Note: the PDK is modified. The flow below ran on IHP SG13G2 with a modified .lib file, in which the cells' delays, pin capacitances and power were randomly rescaled. The results are therefore not those of the original IHP SG13G2. The other PDK files (.lef, .gds, wire RC) are unchanged.

[config.mk]
export PLATFORM = ihp-sg13g2
export DESIGN_NAME = fetch_unit
export DESIGN_NICKNAME = d
export VERILOG_FILES = /design/src/rtl/fetch_unit.sv
export SDC_FILE = /design/constraint.sdc
export NUM_CORES = 1
export LEC_CHECK = 0
export ABC_AREA = 0
export BUFFER_PORTS_ARGS = -buffer_cell sg13g2_buf_2
export CORE_MARGIN = 20
export CORE_UTILIZATION = 47
export CTS_CLUSTER_SIZE = 6
export DETAILED_ROUTE_END_ITERATION = 6
export LIB_FILES = /design/modified/sg13g2_stdcell_typ_1p20V_25C.lib
export PLACE_DENSITY = 0.83
export REMOVE_ABC_BUFFERS = 1
export SYNTH_ARGS = -nofsm -noshare
export SYNTH_HDL_FRONTEND = slang
export SYNTH_SLANG_ARGS = --single-unit
[constraint.sdc]
create_clock -name CLK -period 4.43 [get_ports CLK]
set_input_delay 0.443 -clock CLK [delete_from_list [all_inputs] [get_ports CLK]]
set_output_delay 0.443 -clock CLK [all_outputs]
set_load 0.02 [all_outputs]
[src/rtl/fetch_unit.sv]
// Instruction fetch stage: PC register, next-PC select, imem request and IF/ID latch.
// Redirects that arrive while the PC is frozen are held until the next advance.
module fetch_unit #(
    parameter int WORD_W = 32,
    parameter logic [WORD_W-1:0] PC_INIT = '0
) (
    input  logic              CLK,
    input  logic              RST,
    input  logic              pc_en,
    input  logic              stall_ifid,
    input  logic              flush_ifid,
    input  logic              ihit,
    input  logic [WORD_W-1:0] imemload,
    input  logic              branch_taken,
    input  logic [WORD_W-1:0] branch_target,
    input  logic              jump,
    input  logic [WORD_W-1:0] jump_target,
    input  logic              halt,
    output logic              imemREN,
    output logic [WORD_W-1:0] imemaddr,
    output logic [WORD_W-1:0] ifid_instr,
    output logic [WORD_W-1:0] ifid_pc4,
    output logic              ifid_valid,
    output logic              fetch_halted,
    output logic [31:0]       fetch_count
);

    typedef enum logic {
        RUN,
        HALTED
    } state_t;

    typedef struct packed {
        logic [WORD_W-1:0] instr;
        logic [WORD_W-1:0] pc4;
        logic              valid;
    } ifid_t;

    state_t            state;
    logic [WORD_W-1:0] pc;
    logic [WORD_W-1:0] pc_plus4;
    logic [WORD_W-1:0] next_pc;
    logic [WORD_W-1:0] pend_target;
    logic              pend_valid;
    logic              pend_is_branch;
    logic              running;
    logic              advance;
    logic              jump_capture;
    ifid_t             ifid;

    assign running  = (state == RUN);
    assign advance  = pc_en & ihit & running;
    assign pc_plus4 = pc + WORD_W'(4);

    // A queued jump may be replaced by a newer jump, never a queued branch.
    assign jump_capture = jump & (~pend_valid | ~pend_is_branch);

    always_comb begin
        next_pc = pc_plus4;
        if (branch_taken) begin
            next_pc = branch_target;
        end else if (jump) begin
            next_pc = jump_target;
        end else if (pend_valid) begin
            next_pc = pend_target;
        end
    end

    always_ff @(posedge CLK or posedge RST) begin
        if (RST) begin
            state          <= RUN;
            pc             <= PC_INIT;
            pend_valid     <= 1'b0;
            pend_target    <= '0;
            pend_is_branch <= 1'b0;
        end else if (running) begin
            if (halt) begin
                state <= HALTED;
            end else if (advance) begin
                pc         <= next_pc;
                pend_valid <= 1'b0;
            end else if (branch_taken) begin
                pend_target    <= branch_target;
                pend_valid     <= 1'b1;
                pend_is_branch <= 1'b1;
            end else if (jump_capture) begin
                pend_target    <= jump_target;
                pend_valid     <= 1'b1;
                pend_is_branch <= 1'b0;
            end
        end
    end

    always_ff @(posedge CLK or posedge RST) begin
        if (RST) begin
            ifid        <= '0;
            fetch_count <= '0;
        end else if (!running || halt) begin
            ifid <= '0;
        end else if (flush_ifid) begin
            ifid <= '0;
        end else if (stall_ifid) begin
            ifid <= ifid;
        end else if (ihit) begin
            ifid.instr  <= imemload;
            ifid.pc4    <= pc_plus4;
            ifid.valid  <= 1'b1;
            fetch_count <= fetch_count + 32'd1;
        end else begin
            ifid <= '0;
        end
    end

    assign imemaddr     = pc;
    assign imemREN      = running;
    assign fetch_halted = ~running;
    assign ifid_instr   = ifid.instr;
    assign ifid_pc4     = ifid.pc4;
    assign ifid_valid   = ifid.valid;

endmodule

[ihp-sg13g2_excerpts/config.mk]
# From ihp-sg13g2/config.mk (excerpt)
# The design's config.mk overrides what is set with ?=.
export DONT_USE_CELLS += \
sg13g2_lgcp_1 \
sg13g2_sighold \
sg13g2_slgcp_1 \
sg13g2_dfrbp_2
export MIN_ROUTING_LAYER    ?= Metal2
export MAX_ROUTING_LAYER    ?= Metal5
[ihp-sg13g2_excerpts/tech.lef]
# From ihp-sg13g2/lef/sg13g2_tech.lef (excerpt)
LAYER Metal1
  TYPE ROUTING ;
  DIRECTION HORIZONTAL ;
  PITCH 0.42 ;
  WIDTH 0.16 ;
END Metal1
LAYER Metal2
  TYPE ROUTING ;
  DIRECTION VERTICAL ;
  PITCH 0.48 ;
  WIDTH 0.20 ;
END Metal2
LAYER Metal3
  TYPE ROUTING ;
  DIRECTION HORIZONTAL ;
  PITCH 0.42 ;
  WIDTH 0.20 ;
END Metal3
LAYER Metal4
  TYPE ROUTING ;
  DIRECTION VERTICAL ;
  PITCH 0.48 ;
  WIDTH 0.20 ;
END Metal4
LAYER Metal5
  TYPE ROUTING ;
  DIRECTION HORIZONTAL ;
  PITCH 0.42 ;
  WIDTH 0.20 ;
END Metal5
# From ihp-sg13g2/lef/sg13g2_stdcell.lef (excerpt)
SITE CoreSite
  CLASS CORE ;
  SIZE 0.48 BY 3.78 ;
END CoreSite
[ihp-sg13g2_excerpts/setRC.tcl]
# From ihp-sg13g2/setRC.tcl (excerpt)
# kohm/um and pF/um, for estimates until the routed wires are extracted.
set_layer_rc -layer Metal2 -resistance 2.53519E-03 -capacitance 1.69121E-04
set_layer_rc -layer Metal3 -resistance 1.54329E-03 -capacitance 1.82832E-04
set_layer_rc -layer Metal4 -resistance 6.31424E-04 -capacitance 1.66454E-04
set_layer_rc -layer Metal5 -resistance 6.84051E-04 -capacitance 8.57431E-05
set_wire_rc -signal -resistance 2.07259E-03 -capacitance 1.73072E-04
set_wire_rc -clock -resistance 2.48603E-03 -capacitance 1.44812E-04
[ihp-sg13g2_excerpts/modified/cells.lib]
/* modified .lib (not the original values) */
/* An excerpt, not the whole library; the values are the modified ones that the flow read. It holds,
   for a selection of cell families, the type with the most total area after synthesis (run 1). Some
   cells of the worst setup path after synthesis (run 1) are included. Some of that path's arcs have
   their delay table, with only the index points near the path's slews and loads. Of an arc's
   conditions, only those that set its delay on the path are kept. Further tables are examples, with
   their first few index points only. Other cells, attributes and tables are omitted. */
/* /design/modified/sg13g2_stdcell_typ_1p20V_25C.lib (modified) */
library (sg13g2_stdcell_typ_1p20V_25C) {
  delay_model : table_lookup;
  capacitive_load_unit (1,pf);
  leakage_power_unit : "1pW";
  time_unit : "1ns";
  voltage_unit : "1V";
  nom_voltage : 1.2;
  power_lut_template (POWER_7x7ds1) {
    variable_1 : input_transition_time;
    variable_2 : total_output_net_capacitance;
  }
  lu_table_template (TIMING_DELAY_7x7ds1) {
    variable_1 : input_net_transition;
    variable_2 : total_output_net_capacitance;
  }
  power_lut_template (passive_POWER_7x1ds1) {
    variable_1 : input_transition_time;
  }
  cell (sg13g2_a22oi_1) {
    area : 10.8486;
    cell_leakage_power : 52.7687;
    pin (Y) {
      direction : "output";
      function : "!((A1*A2)+(B1*B2))";
      timing () {
        related_pin : "A1";
        timing_sense : negative_unate;
        timing_type : combinational;
        cell_rise (TIMING_DELAY_7x7ds1) {
          index_1 ("0.0186, 0.0966, 0.174");
          index_2 ("0.001, 0.0234");
          values ( \
            "0.0562383, 0.192972", \
            "0.0853091, 0.22761", \
            "0.102597, 0.256442" \
          );
        }
      }
    }
    pin (A1) {
      direction : "input";
      capacitance : 0.00245185;
    }
    pin (A2) {
      direction : "input";
      capacitance : 0.0024456;
    }
    pin (B1) {
      direction : "input";
      capacitance : 0.00239992;
    }
    pin (B2) {
      direction : "input";
      capacitance : 0.00238216;
    }
  }
  cell (sg13g2_and2_1) {
    area : 9.072;
    cell_leakage_power : 101.831;
    pin (X) {
      direction : "output";
      function : "(A*B)";
      timing () {
        related_pin : "A";
        timing_sense : positive_unate;
        timing_type : combinational;
        cell_rise (TIMING_DELAY_7x7ds1) {
          index_1 ("0.0186, 0.0966, 0.174");
          index_2 ("0.001, 0.0234");
          values ( \
            "0.0411044, 0.0837508", \
            "0.0610621, 0.104312", \
            "0.0741588, 0.117921" \
          );
        }
      }
    }
    pin (A) {
      direction : "input";
      capacitance : 0.00239001;
    }
    pin (B) {
      direction : "input";
      capacitance : 0.00238395;
    }
  }
  cell (sg13g2_buf_1) {
    area : 7.2576;
    cell_leakage_power : 66.1902;
    pin (X) {
      direction : "output";
      function : "A";
      timing () {
        related_pin : "A";
        timing_sense : positive_unate;
        timing_type : combinational;
        cell_rise (TIMING_DELAY_7x7ds1) {
          index_1 ("0.0186, 0.0966, 0.174");
          index_2 ("0.001, 0.0234, 0.039");
          values ( \
            "0.0482099, 0.111856, 0.154124", \
            "0.0804851, 0.144751, 0.187089", \
            "0.100674, 0.165656, 0.207913" \
          );
        }
      }
    }
    pin (A) {
      direction : "input";
      capacitance : 0.00230866;
    }
  }
  cell (sg13g2_buf_2) {
    area : 9.072;
    pin (X) {
      direction : "output";
      function : "A";
      timing () {
        related_pin : "A";
        timing_sense : positive_unate;
        timing_type : combinational;
        cell_rise (TIMING_DELAY_7x7ds1) {
          index_1 ("0.0186, 0.0966");
          index_2 ("0.001, 0.0468");
          values ( \
            "0.0543863, 0.122416", \
            "0.0907031, 0.159781" \
          );
        }
        cell_fall (TIMING_DELAY_7x7ds1) {
          index_1 ("0.0186, 0.0966");
          index_2 ("0.001, 0.0468, 0.078");
          values ( \
            "0.0592163, 0.118891, 0.152975", \
            "0.0944088, 0.155345, 0.189511" \
          );
        }
      }
    }
    pin (A) {
      direction : "input";
      capacitance : 0.00267165;
    }
  }
  cell (sg13g2_dfrbpq_1) {
    area : 48.9888;
    cell_leakage_power : 209.312;
    pin (Q) {
      direction : "output";
      function : "IQ";
      timing () {
        related_pin : "CLK";
        timing_sense : non_unate;
        timing_type : rising_edge;
        cell_rise (TIMING_DELAY_7x7ds1) {
          index_1 ("0.0186, 0.0966, 0.174");
          index_2 ("0.001, 0.0234, 0.039");
          values ( \
            "0.0953503, 0.135149, 0.161572", \
            "0.118269, 0.158418, 0.184912", \
            "0.133927, 0.174003, 0.200489" \
          );
        }
      }
    }
    pin (CLK) {
      direction : "input";
      capacitance : 0.00218805;
      internal_power () {
        rise_power (passive_POWER_7x1ds1) {
          index_1 ("0.0186, 0.0966");
          values ( \
            "0.0115991, 0.0111935" \
          );
        }
      }
    }
    pin (D) {
      direction : "input";
      capacitance : 0.0011215;
    }
    pin (RESET_B) {
      direction : "input";
      capacitance : 0.00401846;
    }
    ff (IQ,IQN) {
      clear : "RESET_B'";
      clocked_on : "CLK";
      next_state : "D";
    }
  }
  cell (sg13g2_inv_1) {
    area : 5.4432;
    cell_leakage_power : 41.5821;
    pin (Y) {
      direction : "output";
      function : "!(A)";
      timing () {
        related_pin : "A";
        timing_sense : negative_unate;
        timing_type : combinational;
        cell_rise (TIMING_DELAY_7x7ds1) {
          index_1 ("0.0186, 0.0966");
          index_2 ("0.001, 0.0234, 0.039");
          values ( \
            "0.0193308, 0.0798031, 0.120449", \
            "0.0374434, 0.119736, 0.162001" \
          );
        }
      }
    }
    pin (A) {
      direction : "input";
      capacitance : 0.00275275;
    }
  }
  cell (sg13g2_mux2_1) {
    area : 18.144;
    cell_leakage_power : 100.999;
    pin (X) {
      direction : "output";
      function : "(!S*A0)+(S*A1)";
      timing () {
        related_pin : "A0";
        timing_sense : positive_unate;
        timing_type : combinational;
        cell_rise (TIMING_DELAY_7x7ds1) {
          index_1 ("0.0186, 0.0966, 0.174");
          index_2 ("0.001, 0.0234, 0.039");
          values ( \
            "0.0863164, 0.163473, 0.211971", \
            "0.125117, 0.202637, 0.251241", \
            "0.151521, 0.230016, 0.278776" \
          );
        }
      }
    }
    pin (A0) {
      direction : "input";
      capacitance : 0.00264152;
    }
    pin (A1) {
      direction : "input";
      capacitance : 0.00274038;
    }
    pin (S) {
      direction : "input";
      capacitance : 0.00479779;
    }
  }
  cell (sg13g2_nand2_1) {
    area : 7.2576;
    cell_leakage_power : 67.4338;
    pin (Y) {
      direction : "output";
      function : "!(A*B)";
      timing () {
        related_pin : "B";
        timing_sense : negative_unate;
        timing_type : combinational;
        cell_fall (TIMING_DELAY_7x7ds1) {
          index_1 ("0.0186, 0.0966, 0.174");
          index_2 ("0.001, 0.0234");
          values ( \
            "0.0210365, 0.076905", \
            "0.0358166, 0.099036", \
            "0.0443827, 0.117815" \
          );
        }
      }
      internal_power () {
        related_pin : "B";
        rise_power (POWER_7x7ds1) {
          index_1 ("0.0186, 0.0966");
          index_2 ("0.001, 0.0234");
          values ( \
            "0.00235932, 0.00253777", \
            "0.00217481, 0.00237313" \
          );
        }
      }
    }
    pin (A) {
      direction : "input";
      capacitance : 0.00314566;
    }
    pin (B) {
      direction : "input";
      capacitance : 0.00324615;
    }
  }
  cell (sg13g2_nor2_1) {
    area : 7.2576;
    cell_leakage_power : 37.3156;
    pin (Y) {
      direction : "output";
      function : "!(A+B)";
      timing () {
        related_pin : "A";
        timing_sense : negative_unate;
        timing_type : combinational;
        cell_rise (TIMING_DELAY_7x7ds1) {
          index_1 ("0.0186, 0.0966, 0.174");
          index_2 ("0.001, 0.0234");
          values ( \
            "0.0251687, 0.10375", \
            "0.0393664, 0.122424", \
            "0.0470808, 0.138718" \
          );
        }
      }
    }
    pin (A) {
      direction : "input";
      capacitance : 0.00301027;
    }
    pin (B) {
      direction : "input";
      capacitance : 0.00288987;
    }
  }
  cell (sg13g2_o21ai_1) {
    area : 9.072;
    cell_leakage_power : 82.316;
    pin (Y) {
      direction : "output";
      function : "!((A1+A2)*B1)";
      timing () {
        related_pin : "B1";
        timing_sense : negative_unate;
        timing_type : combinational;
        when : "(!A1 * A2)";
        cell_rise (TIMING_DELAY_7x7ds1) {
          index_1 ("0.0186, 0.0966");
          index_2 ("0.001, 0.0234");
          values ( \
            "0.0159889, 0.0633564", \
            "0.0304951, 0.0898262" \
          );
        }
      }
      internal_power () {
        related_pin : "B1";
        rise_power (POWER_7x7ds1) {
          index_1 ("0.0186, 0.0966");
          index_2 ("0.001, 0.0234, 0.039");
          values ( \
            "0.00177792, 0.00231708, 0.00230907", \
            "0.00161691, 0.00206929, 0.0021102" \
          );
        }
      }
    }
    pin (A1) {
      direction : "input";
      capacitance : 0.00252866;
    }
    pin (A2) {
      direction : "input";
      capacitance : 0.00250545;
    }
    pin (B1) {
      direction : "input";
      capacitance : 0.00240722;
    }
  }
  cell (sg13g2_or2_1) {
    area : 9.072;
    pin (X) {
      direction : "output";
      function : "(A+B)";
      timing () {
        related_pin : "B";
        timing_sense : positive_unate;
        timing_type : combinational;
        cell_fall (TIMING_DELAY_7x7ds1) {
          index_1 ("0.0186, 0.0966, 0.174");
          index_2 ("0.001, 0.0234");
          values ( \
            "0.0885968, 0.155319", \
            "0.121516, 0.18913", \
            "0.144864, 0.214038" \
          );
        }
      }
    }
    pin (A) {
      direction : "input";
      capacitance : 0.00261688;
    }
    pin (B) {
      direction : "input";
      capacitance : 0.00243495;
    }
  }
  cell (sg13g2_or3_1) {
    area : 12.7008;
    cell_leakage_power : 73.1538;
    pin (X) {
      direction : "output";
      function : "(A+B+C)";
    }
    pin (A) {
      direction : "input";
      capacitance : 0.00274988;
    }
    pin (B) {
      direction : "input";
      capacitance : 0.00267929;
    }
    pin (C) {
      direction : "input";
      capacitance : 0.00254726;
    }
  }
  cell (sg13g2_xnor2_1) {
    area : 14.5152;
    cell_leakage_power : 155.814;
    pin (Y) {
      direction : "output";
      function : "!(A^B)";
      timing () {
        related_pin : "A";
        timing_sense : non_unate;
        timing_type : combinational;
        cell_rise (TIMING_DELAY_7x7ds1) {
          index_1 ("0.0186, 0.0966, 0.174");
          index_2 ("0.001, 0.0234, 0.039");
          values ( \
            "0.0337256, 0.115577, 0.171335", \
            "0.0508014, 0.135521, 0.191505", \
            "0.0614093, 0.152748, 0.209215" \
          );
        }
      }
    }
    pin (A) {
      direction : "input";
      capacitance : 0.00410391;
    }
    pin (B) {
      direction : "input";
      capacitance : 0.00371447;
    }
  }
}
The following results are with the modified .lib, not the original.
Cells and area after synthesis (run 1), for the excerpt's cell types
Cells by type: dfrbpq_1 (number 164, area of all instances 8034.2 sq um); nand2_1 (number 114, area of all instances 827.4 sq um); o21ai_1 (number 91, area of all instances 825.6 sq um); xnor2_1 (number 43, area of all instances 624.2 sq um); a22oi_1 (number 57, area of all instances 618.4 sq um); buf_1 (number 58, area of all instances 420.9 sq um); and2_1 (number 45, area of all instances 408.2 sq um); inv_1 (number 64, area of all instances 348.4 sq um); nor2_1 (number 27, area of all instances 196.0 sq um); buf_2 (number 17, area of all instances 154.2 sq um); mux2_1 (number 7, area of all instances 127.0 sq um); or3_1 (number 7, area of all instances 88.9 sq um); or2_1 (number 2, area of all instances 18.1 sq um); other types (16) (number 226, area of all instances 2471.2 sq um); all cells (number 922, area of all instances 15162.6 sq um).

Slew, load and delay along the worst setup path after synthesis (run 1)
No wires, ideal clock.

Path type: input port to flip-flop. Arrival at the input port: 0.4430 ns.

Arcs: buf_2 (arc A -> X, edge in and out fall -> fall, input transition 0.0000 ns, output load 0.0255 pF, arc delay 0.0826 ns, arrival at the output 0.5256 ns); or2_1 (arc B -> X, edge in and out fall -> fall, input transition 0.0492 ns, output load 0.0026 pF, arc delay 0.1064 ns, arrival at the output 0.6320 ns); buf_2 (arc A -> X, edge in and out fall -> fall, input transition 0.0283 ns, output load 0.0180 pF, arc delay 0.0858 ns, arrival at the output 0.7178 ns); nand4_1 (arc D -> Y, edge in and out fall -> rise, input transition 0.0394 ns, output load 0.0023 pF, arc delay 0.0283 ns, arrival at the output 0.7461 ns); buf_1 (arc A -> X, edge in and out rise -> rise, input transition 0.0228 ns, output load 0.0050 pF, arc delay 0.0615 ns, arrival at the output 0.8076 ns); buf_2 (arc A -> X, edge in and out rise -> rise, input transition 0.0301 ns, output load 0.0274 pF, arc delay 0.0990 ns, arrival at the output 0.9066 ns); buf_1 (arc A -> X, edge in and out rise -> rise, input transition 0.0646 ns, output load 0.0338 pF, arc delay 0.1593 ns, arrival at the output 1.0659 ns); nand2_1 (arc B -> Y, edge in and out rise -> fall, input transition 0.1412 ns, output load 0.0023 pF, arc delay 0.0449 ns, arrival at the output 1.1108 ns); o21ai_1 (arc B1 -> Y, edge in and out fall -> rise, input transition 0.0244 ns, output load 0.0011 pF, arc delay 0.0173 ns, arrival at the output 1.1281 ns).

Arrival time: 1.1281 ns. Required time: 4.3564 ns. Slack: 3.2283 ns.

The following results are with the modified .lib, not the original.
==> results of run 1 <==
==> worst min-delay path, stage by stage (launching register included) <==
cell and delay (ns):
dfrbpq_1 0.11, nand2_1 0.02, o21ai_1 0.02
==> placed cells by master, fill, tap and decap left out, types with 17 or more instances in the layout <==
master,n
buf_8,33
a221oi_1,18
o21ai_1,91
a22oi_1,57
inv_1,64
xor2_1,17
xnor2_1,43
nand3_1,42
a21oi_1,48
nand2_1,114
buf_1,101
and2_1,45
nand4_1,28
nor2_1,27
buf_2,235
dfrbpq_1,164
==> power by group <==
part | total [uW] | switching [uW] | internal, uW
Clock | 1870 | 455 | 1410
Combinational | 228 | 118 | 110
Sequential | 2180 | 27.9 | 2150
==> flip-flops by register name, indices dropped and copies added (netlist names) <==
register / count
fetch_count: 32
pend_valid: 1
ifid_valid: 1
pend_is_branch: 1
state: 1
ifid_pc4: 32
ifid_instr: 32
imemaddr: 32
pend_target: 32
==> routing by layer <==
| metal | part of all wire, % | wire length [microns] | vias up | GRT usage (%) |
|---|---|---|---|---|
| Metal5 | 0 | 0 | - | 0 |
| Metal4 | 3.5 | 1340 | 0 | 0.256 |
| Metal3 | 47 | 18000 | 233 | 17.1 |
| Metal2 | 50 | 19000 | 3663 | 25.2 |
| Metal1 | - | - | 3934 | - |
==> logic make-up (layout without fill, tap and decap cells) <==
family	after synthesis	in the layout
AOI/OAI and AO/OA	224	224
xor gates and xnor gates	60	60
muxes	7	7
and+or+nand+nor	325	325
buffers and inverters	142	449
DFF	164	164
==> how the worst min path moves through the flow <==
| stage | to | cells past startpoint |
|---|---|---|
| global placement | pend_target[16]$_DFFE_PP0P_ | 2 |
| floorplan | pend_target[12]$_DFFE_PP0P_ | 2 |
| finish | ifid_pc4[7]$_DFFE_PP0P_ | 2 |
| global route | pend_target[25]$_DFFE_PP0P_ | 2 |
| detailed placement | pend_target[12]$_DFFE_PP0P_ | 2 |
| CTS | pend_target[12]$_DFFE_PP0P_ | 2 |
==> stage by stage <==
step	total power [uW]	hold WS [ns]	area, sq um	cells
floorplan	2310	0.151	14500	844
detailed placement	2420	0.159	17400	1176
global placement	2410	0.155	17400	1176
global route	4370	0.171	18900	1229
CTS	4280	0.163	18900	1229
finish	4280	0.162	18900	1229
==> area by class of cell <==
type / instances / area, sq um
inverter: 64 / 348
sequential: 164 / 8030
clock buffer: 53 / 1530
timing repair buffer: 332 / 2840
fill: 1574 / 12200
multi-input combinational: 616 / 6150
==> flow_metrics.py, run 1 <==
metrics = {
    "run_status": {
        "status": "finished, violations left",
        "violations": "fanout limit",
    },
    "sta": {
        "fin_skew_ns": 0.00600,
        "rsz0062_at_grt": "false",
        "finalHoldViolations": 0,
        "period_share_pct": 34.3,
        "drv_fanout": 1,
        "fin_crit_ns": 1.52,
        "relSlewSlack_pct": 85.9,
        "setup_violations": 0,
        "worst_slack_ns": 2.91,
        "finalMaxSlewViolations": 0,
        "max_freq_mhz": 659,
        "tns_ns": 0,
        "worst_slew_pin_slew_ns": 0.352,
    },
    "clock_network": {
        "cts_tree": "built",
        "hold_buffers": 0,
        "h-tree-depth": 5,
        "insertion_delay_ns": 0.36,
        "cts-buffers-inserted": 49,
        "clk_path_buf_depth": 3,
        "cts_setup_buffers": 0,
        "cts_resized": 0,
        "cts.sinks": 164,
        "cts-root-buf": "buf_8",
        "path_clk_slew_ns": 0.02,
    },
    "yosys": {
        "synth-xor-area-share_pct": 5.74,
        "synthMostInstantiatedCell": "dfrbpq_1",
        "synth_area_leaders": "dfrbpq_1 53%, nand2_1 5.5%, o21ai_1 5.4%",
        "synth_common_cells": "164 x dfrbpq_1, 114 x nand2_1, 91 x o21ai_1",
        "synth_flop_cell": "dfrbpq_1",
        "synthSimpleGateAreaFrac_pct": 19.0,
        "yosysSeqAreaShare_pct": 53.0,
        "syn_area_per_cell_sq_um": 16.4,
        "netlist_instances": 922,
        "synth_comb_area_leader": "simple AND/OR/NAND/NOR gates",
        "syn-cell-area_sq_um": 15200,
        "ys_warn_count": 1,
        "synthMuxAreaShare_pct": 0.838,
        "synth_area_leader_cell": "dfrbpq_1",
        "synth_cell_types": 29,
        "synth_compound_area_share_pct": 15.0,
        "yosys.area.top_type_share_pct": 53.0,
        "synth_seq_cells": 164,
    },
    "floorplanning": {
        "num_rows": 46,
        "io_pins": 236,
        "die_w_microns": 220,
        "taps": 0,
        "start_util_pct": 48.7,
        "dieArea_sq_um": 48200,
        "die_h_microns": 220,
        "core_area_sq_um": 31100,
    },
    "global_routing": {
        "grt_pass1_wl_microns": 57500,
        "grt_pass1_vias": 7939,
        "antenna_found_initial": 0,
        "grt_max_degree": 17,
        "grtUsageTotal_pct": 10.4,
        "grt_overflow_total": 0,
    },
    "finish": {
        "finalNetCount": 1332,
        "fin_util_pct": 60.7,
        "syn_to_final_growth_pct": 24.7,
        "antennaDiodeCount": 0,
        "layout-drive-gt1-share_pct": 23.1,
    },
    "worst_hold_path": {
        "hp-start": "ifid_pc4[7]$_DFFE_PP0P_",
        "hold_class": "reg2reg",
    },
    "power": {
        "p_per_area_nw_per_um2": 226,
        "ir_worst_vdd_v": 0.00783,
        "leakage_uw": 0.612,
    },
    "worst_setup_path": {
        "worstPathArrival_ns": 1.78,
        "worstPathRequired_ns": 4.69,
        "cp-end-kind": "async pin",
        "critPathLaunch": "RST",
        "rr_worst_depth": 7,
        "reg2reg_from": "state$_DFF_PP0_",
        "crit_path_end": "pend_target[24]$_DFFE_PP0P_",
        "critPathMostFrequentCell": "buf_1",
        "crit_chain": "buf_2, inv_1, buf_1, buf_1, buf_1, buf_1, buf_1, buf_1",
        "critPathBufInv": 8,
        "startpoint_type": "input pin",
        "crit_type": "in2async",
        "path_delay_family": "buffers and inverters",
        "max_stage_delay_ns": 0.23,
        "cp_num_cells": 8,
        "critPathMaxFanout": 8,
        "r2r_slack_ns": 3.18,
        "slowest_stage": "buf_1",
        "r2r-end": "ifid_pc4[3]$_DFFE_PP0P_",
    },
    "placement": {
        "gp_congestion": 0.575,
        "dp_hpwl_microns": 30500,
        "dp_worst_setup_slack_ns": 2.57,
        "io_buffers": 235,
    },
    "drt": {
        "wl_per_cell_microns": 31.2,
        "first_iter_violations": 411,
        "via_per_inst": 6.37,
        "vias": 7830,
        "drt_first_pass_iters": 5,
        "wirelength_microns": 38300,
        "ant_nets": 0,
        "drc": 0,
    },
    "flow_run": {
        "cap_violations": 0,
    },
}
Power figures use the tool's default switching activity.
==> run 2: changes to the inputs <==
--- a/config.mk
+++ b/config.mk
@@ -12,7 +12,7 @@
 export CTS_CLUSTER_SIZE = 6
 export DETAILED_ROUTE_END_ITERATION = 6
 export LIB_FILES = /design/modified/sg13g2_stdcell_typ_1p20V_25C.lib
-export PLACE_DENSITY = 0.83
+export PLACE_DENSITY = 0.86
 export REMOVE_ABC_BUFFERS = 1
 export SYNTH_ARGS = -nofsm -noshare
 export SYNTH_HDL_FRONTEND = slang
==> constraint.sdc (replaced) <==
create_clock -name CLK -period 1.3 [get_ports CLK]
set_input_delay 0.13 -clock CLK [delete_from_list [all_inputs] [get_ports CLK]]
set_output_delay 0.13 -clock CLK [all_outputs]
set_load 0.02 [all_outputs]
The following results are with the modified .lib, not the original.
==> run 2 against run 1 <==
  * The flow still finishes with violations (fanout limit)
  * Non-clock buffer count rose by 126
  * Global-route usage rose by 2.0 points
  * Clock-buffer cell count did not move
  * Core utilization rose by 5.9 points
  * Power rose to 3.5 times the previous value
  * Critical endpoint is now ifid_instr[9]$_DFFE_PP0P_
==> flow_metrics.py, run 2 (same netlist as run 1, synthesis figures left out) <==
metrics = {
    "drt": {
        "metal3_length_microns": 20500,
        "dr_wl_metal4_microns": 3680,
        "wl_metal2_microns": 21400,
        "wl_per_cell_microns": 33.7,
        "drt_first_pass_iters": 5,
        "vias": 8992,
        "first_iter_violations": 875,
        "drc": 0,
        "wirelength_microns": 45700,
        "via_per_inst": 6.64,
        "ant_nets": 0,
    },
    "worst_hold_path": {
        "hold_class": "in2reg",
        "whs_path_depth": 5,
        "min_to": "imemaddr[27]$_DFFE_PP0P_",
        "hp-start": "branch_target[27]",
    },
    "placement": {
        "io_buffers": 235,
        "gp_congestion": 0.588,
        "dp_hpwl_microns": 32100,
    },
    "finish": {
        "final_common_cell": "buf_2",
        "layout-drive-gt1-share_pct": 22.2,
        "layout_common_cells": "248 x buf_2, 164 x dfrbpq_1, 114 x nand2_1",
        "antennaDiodeCount": 0,
        "finalNetCount": 1458,
        "syn_to_final_growth_pct": 36.9,
        "fin_util_pct": 66.7,
    },
    "power": {
        "leakage_uw": 0.559,
        "finalPower_uw": 15000,
        "comb_power_share_pct": 7.2,
        "pwr-share-seq_pct": 49.7,
        "ir_worst_vdd_v": 0.0185,
        "p_per_area_nw_per_um2": 722,
        "switchingPower_uw": 2200,
        "clkPwrFrac_pct": 43.1,
        "intPower_uw": 12800,
        "p_sw_share_pct": 14.7,
    },
    "sta": {
        "setup_violations": 0,
        "relSlewSlack_pct": 85.5,
        "drv_fanout": 1,
        "finalHoldViolations": 0,
        "worst_slew_pin_slew_ns": 0.363,
        "period_share_pct": 90.3,
        "rsz0062_at_grt": "false",
        "finalMaxSlewViolations": 0,
        "fin_skew_ns": 0.00843,
        "fin_crit_ns": 1.17,
        "max_freq_mhz": 852,
    },
    "clock_network": {
        "clk_path_buf_depth": 3,
        "cts.sinks": 164,
        "cts_tree": "built",
        "cts_resized": 0,
        "cts_setup_buffers": 0,
        "cts-buffers-inserted": 49,
        "hold_buffers": 97,
        "cts-root-buf": "buf_8",
        "h-tree-depth": 5,
        "insertion_delay_ns": 0.36,
        "path_clk_slew_ns": 0.02,
    },
    "global_routing": {
        "grt_pass1_wl_microns": 67500,
        "grtUsageTotal_pct": 12.4,
        "grt_overflow_total": 0,
        "grt_pass1_vias": 8809,
        "grt_max_degree": 17,
        "antenna_found_initial": 0,
    },
    "worst_setup_path": {
        "max_stage_delay_ns": 0.40,
        "startpoint_type": "input pin",
        "crit_chain": "dlygate4sd3_1, buf_2, nor3_1, and2_1, buf_1, buf_1, a22oi_1, inv_1",
        "reg2reg_from": "imemaddr[4]$_DFFE_PP0P_",
        "worstPathRequired_ns": 1.59,
        "critPathMostFrequentCell": "buf_1",
        "cp-end-kind": "flip-flop",
        "r2r-end": "imemaddr[18]$_DFFE_PP0P_",
        "crit_type": "in2reg",
        "r2r_slack_ns": 0.17,
        "rr_worst_depth": 6,
        "slowest_stage": "dlygate4sd3_1",
        "worstPathArrival_ns": 1.46,
        "critPathMaxFanout": 8,
    },
    "floorplanning": {
        "dieArea_sq_um": 48200,
        "num_rows": 46,
        "io_pins": 236,
        "die_h_microns": 220,
        "start_util_pct": 48.7,
        "die_w_microns": 220,
        "core_area_sq_um": 31100,
        "taps": 0,
    },
    "run_status": {
        "status": "finished, violations left",
        "violations": "fanout limit",
    },
    "flow_run": {
        "cap_violations": 0,
    },
}
run 2: cell count changes in the layout (fill, tap and decap cells not counted), sizes merged:
cell         delta
buf            +29
dlygate4sd3    +97
run 2: worst max-delay path by stage:
stage                                        from                    endpoint  slack (ns)  cells past startpoint
after floorplan                               RST  fetch_count[0]$_DFFE_PP0P_       -0.90                      1
after global placement                       halt     imemaddr[2]$_DFFE_PP0P_        0.17                      9
after detailed placement                     halt    imemaddr[11]$_DFFE_PP0P_        0.17                      8
after CTS                 imemaddr[3]$_DFFE_PP0P_    imemaddr[18]$_DFFE_PP0P_        0.17                      6
after global routing      imemaddr[4]$_DFFE_PP0P_    imemaddr[18]$_DFFE_PP0P_        0.08                      6
final                                  flush_ifid   ifid_instr[9]$_DFFE_PP0P_        0.13                      8
run 2: worst max-delay path, delay by kind of cell:
kind / cells / cell delay, ns
AO/OA/AOI/OAI: 1 / 0.13
buffers and inverters: 5 / 0.94
AND/OR/NAND/NOR: 2 / 0.27
run 2: cell type report:
type,count,area [sq um]
multi-input cells,616,6150
clock buffers,53,1530
fillers,1383,10400
flip-flops and latches,164,8030
repair buffers,458,4680
inverters,64,348
run 2: power groups by stage:
stage	Sequential (uW)	Clock, uW	Combinational (uW)
3_5_place_dp	7490	0	797
6_report	7440	6460	1080
5_1_grt	7450	6710	1160
2_1_floorplan	7540	0	338
3_3_place_gp	7480	0	776
4_1_cts	7440	6400	1050
run 2: per-layer routing:
metal   up-vias  share of wire (%)  GRT usage [%]
Metal4        9                8.1           1.01
Metal2     4267                 47           30.6
Metal3      529                 45           19.2
Metal5        -               0.17              0
Metal1     4187                  -              -
run 2: stage by stage:
step                      setup TNS [ns]  cell area, sq um  worst slack (ns)  hold slack, ns  cells
after floorplan                  -154.64             14500            -0.901           0.151    844
after global placement                 0             17600             0.175           0.156   1205
after detailed placement               0             17600             0.175           0.158   1205
after CTS                              0             20800             0.174         0.00145   1355
after global routing                   0             20800            0.0774         0.00754   1355
final                                  0             20800             0.126          0.0154   1355
==> run 3: changes to the inputs <==
--- a/config.mk
+++ b/config.mk
@@ -8,11 +8,11 @@
 export ABC_AREA = 0
 export BUFFER_PORTS_ARGS = -buffer_cell sg13g2_buf_2
 export CORE_MARGIN = 20
-export CORE_UTILIZATION = 47
+export CORE_UTILIZATION = 40
 export CTS_CLUSTER_SIZE = 6
 export DETAILED_ROUTE_END_ITERATION = 6
 export LIB_FILES = /design/modified/sg13g2_stdcell_typ_1p20V_25C.lib
-export PLACE_DENSITY = 0.86
+export PLACE_DENSITY = 0.76
 export REMOVE_ABC_BUFFERS = 1
 export SYNTH_ARGS = -nofsm -noshare
 export SYNTH_HDL_FRONTEND = slang
The following results are with the modified .lib, not the original.
==> run 3 against run 2 <==
  * The flow still finishes with violations (fanout limit)
  * Critical path depth increased by 1
  * Power decreased by 0.27%
  * Register-to-register slack got worse by 0.05 ns
  * First-iteration DRC count decreased by 35%
  * Via count decreased by 5.4%
  * Non-clock buffer count increased by 8
  * Global-route usage decreased by 2.4 points
  * Clock-buffer cell count unchanged
  * Critical endpoint is now fetch_count[24]$_DFFE_PP0P_
  * Largest power group unchanged
==> flow_metrics.py, run 3 (same netlist as run 1, synthesis figures left out) <==
metrics = {
    "run_status": {
        "status": "finished, violations left",
        "violations": "fanout limit",
    },
    "clock_network": {
        "cts_setup_buffers": 0,
        "cts.sinks": 164,
        "clk_path_buf_depth": 3,
        "insertion_delay_ns": 0.36,
        "path_clk_slew_ns": 0.02,
        "cts-root-buf": "buf_8",
        "h-tree-depth": 5,
        "cts_tree": "built",
        "cts-buffers-inserted": 49,
    },
    "global_routing": {
        "grtUsageTotal_pct": 9.98,
        "grt_pass1_wl_microns": 62800,
        "grt_max_degree": 17,
        "antenna_found_initial": 0,
        "grt_pass1_vias": 8601,
        "grt_overflow_total": 0,
    },
    "power": {
        "p_per_area_nw_per_um2": 715,
        "leakage_uw": 0.800,
        "finalPower_uw": 14900,
        "ir_worst_vdd_v": 0.0157,
    },
    "sta": {
        "drv_fanout": 1,
        "worst_slack_ns": 0.0561,
        "finalMaxSlewViolations": 0,
        "hold_slack_ns": 0.00762,
        "fin_crit_ns": 1.24,
        "setup_violations": 0,
        "max_freq_mhz": 804,
        "worst_slew_pin_slew_ns": 0.302,
        "rsz0062_at_grt": "false",
        "fin_skew_ns": 0.00817,
        "relSlewSlack_pct": 88.0,
        "finalHoldViolations": 0,
        "period_share_pct": 95.7,
    },
    "drt": {
        "first_iter_violations": 571,
        "drt_first_pass_iters": 5,
        "ant_nets": 0,
        "drc": 0,
        "vias": 8504,
        "wirelength_microns": 42400,
        "wl_per_cell_microns": 31.1,
        "via_per_inst": 6.24,
    },
    "placement": {
        "dp_worst_setup_slack_ns": 0.172,
        "io_buffers": 235,
        "dp_hpwl_microns": 31700,
        "gp_congestion": 0.554,
        "place_area_sq_um": 17700,
    },
    "worst_setup_path": {
        "startpoint_type": "input pin",
        "crit_type": "in2reg",
        "worstPathRequired_ns": 1.59,
        "rr_worst_depth": 7,
        "cp-end-kind": "flip-flop",
        "critPathMaxFanout": 8,
        "worstPathArrival_ns": 1.53,
    },
    "finish": {
        "fin_area_sq_um": 20900,
        "syn_to_final_growth_pct": 37.9,
        "layout-drive-gt1-share_pct": 22.2,
        "layout_common_cells": "248 x buf_2, 164 x dfrbpq_1, 114 x nand2_1, 114 x buf_1, 103 x dlygate4sd3_1",
        "finalNetCount": 1466,
        "fin_util_pct": 56.9,
        "final_common_cell": "buf_2",
        "fill_cells": 1887,
        "antennaDiodeCount": 0,
    },
    "floorplanning": {
        "die_w_microns": 235,
        "dieArea_sq_um": 55100,
        "die_h_microns": 235,
        "start_util_pct": 41.3,
        "taps": 0,
        "num_rows": 50,
        "io_pins": 236,
        "core_area_sq_um": 36700,
    },
    "flow_run": {
        "cap_violations": 0,
    },
    "worst_hold_path": {
        "hold_class": "in2reg",
        "whs_path_depth": 4,
    },
}
## run 3: timing repair
action                                  CTS  global route
endpoints found under the setup margin    0             8
endpoints found under the hold margin    77             1
resized for setup                         0             1
hold buffers                            102             1
## run 3: report_power, final
group	internal (uW)	total, uW	switching (uW)
Clock	4820	6430	1610
Sequential	7340	7430	91.2
Combinational	635	1080	446
Total	12800	14900	2150
## run 3: metal layers
layer	vias up	GRT usage, %	routed length [microns]
Metal1	4200	-	-
Metal2	4012	24.4	21100
Metal3	282	16.0	19400
Metal4	10	0.494	1820
Metal5	-	0	50
## run 3: worst paths after layout
check	startpoint	endpoint	slack (ns)
max	stall_ifid	fetch_count[24]$_DFFE_PP0P_	0.06
min	branch_target[24]	imemaddr[24]$_DFFE_PP0P_	0.008
max reg2reg	state$_DFF_PP0_	fetch_count[24]$_DFFE_PP0P_	0.12
min reg2reg	fetch_count[31]$_DFFE_PP0P_	fetch_count[31]$_DFFE_PP0P_	0.16
max in group asynchronous	RST	ifid_pc4[23]$_DFFE_PP0P_	0.80
min in group asynchronous	RST	ifid_pc4[20]$_DFFE_PP0P_	0.05
## run 3: final cells by class
type / count / area, sq um / share of cell area, %
Timing Repair Buffer: 466 / 4830 / 23.1
Sequential cell: 164 / 8030 / 38.4
Clock buffer: 53 / 1530 / 7.33
Multi-Input combinational cell: 616 / 6160 / 29.5
Inverter: 64 / 348 / 1.67
## run 3: per-stage QoR
step	std cells	TNS (ns)
final	1363	0
after global routing	1363	0
after CTS	1362	0
after detailed placement	1207	0
after global placement	1207	0
after floorplan	844	-154.64
## run 3: worst max-delay path, cell delays in order
cell           delay, ns
dlygate4sd3_1       0.35
buf_2               0.08
nor2b_1             0.07
dlygate4sd3_1       0.37
and4_1              0.15
and3_1              0.12
buf_2               0.13
nand4_1             0.08
xnor2_1             0.06
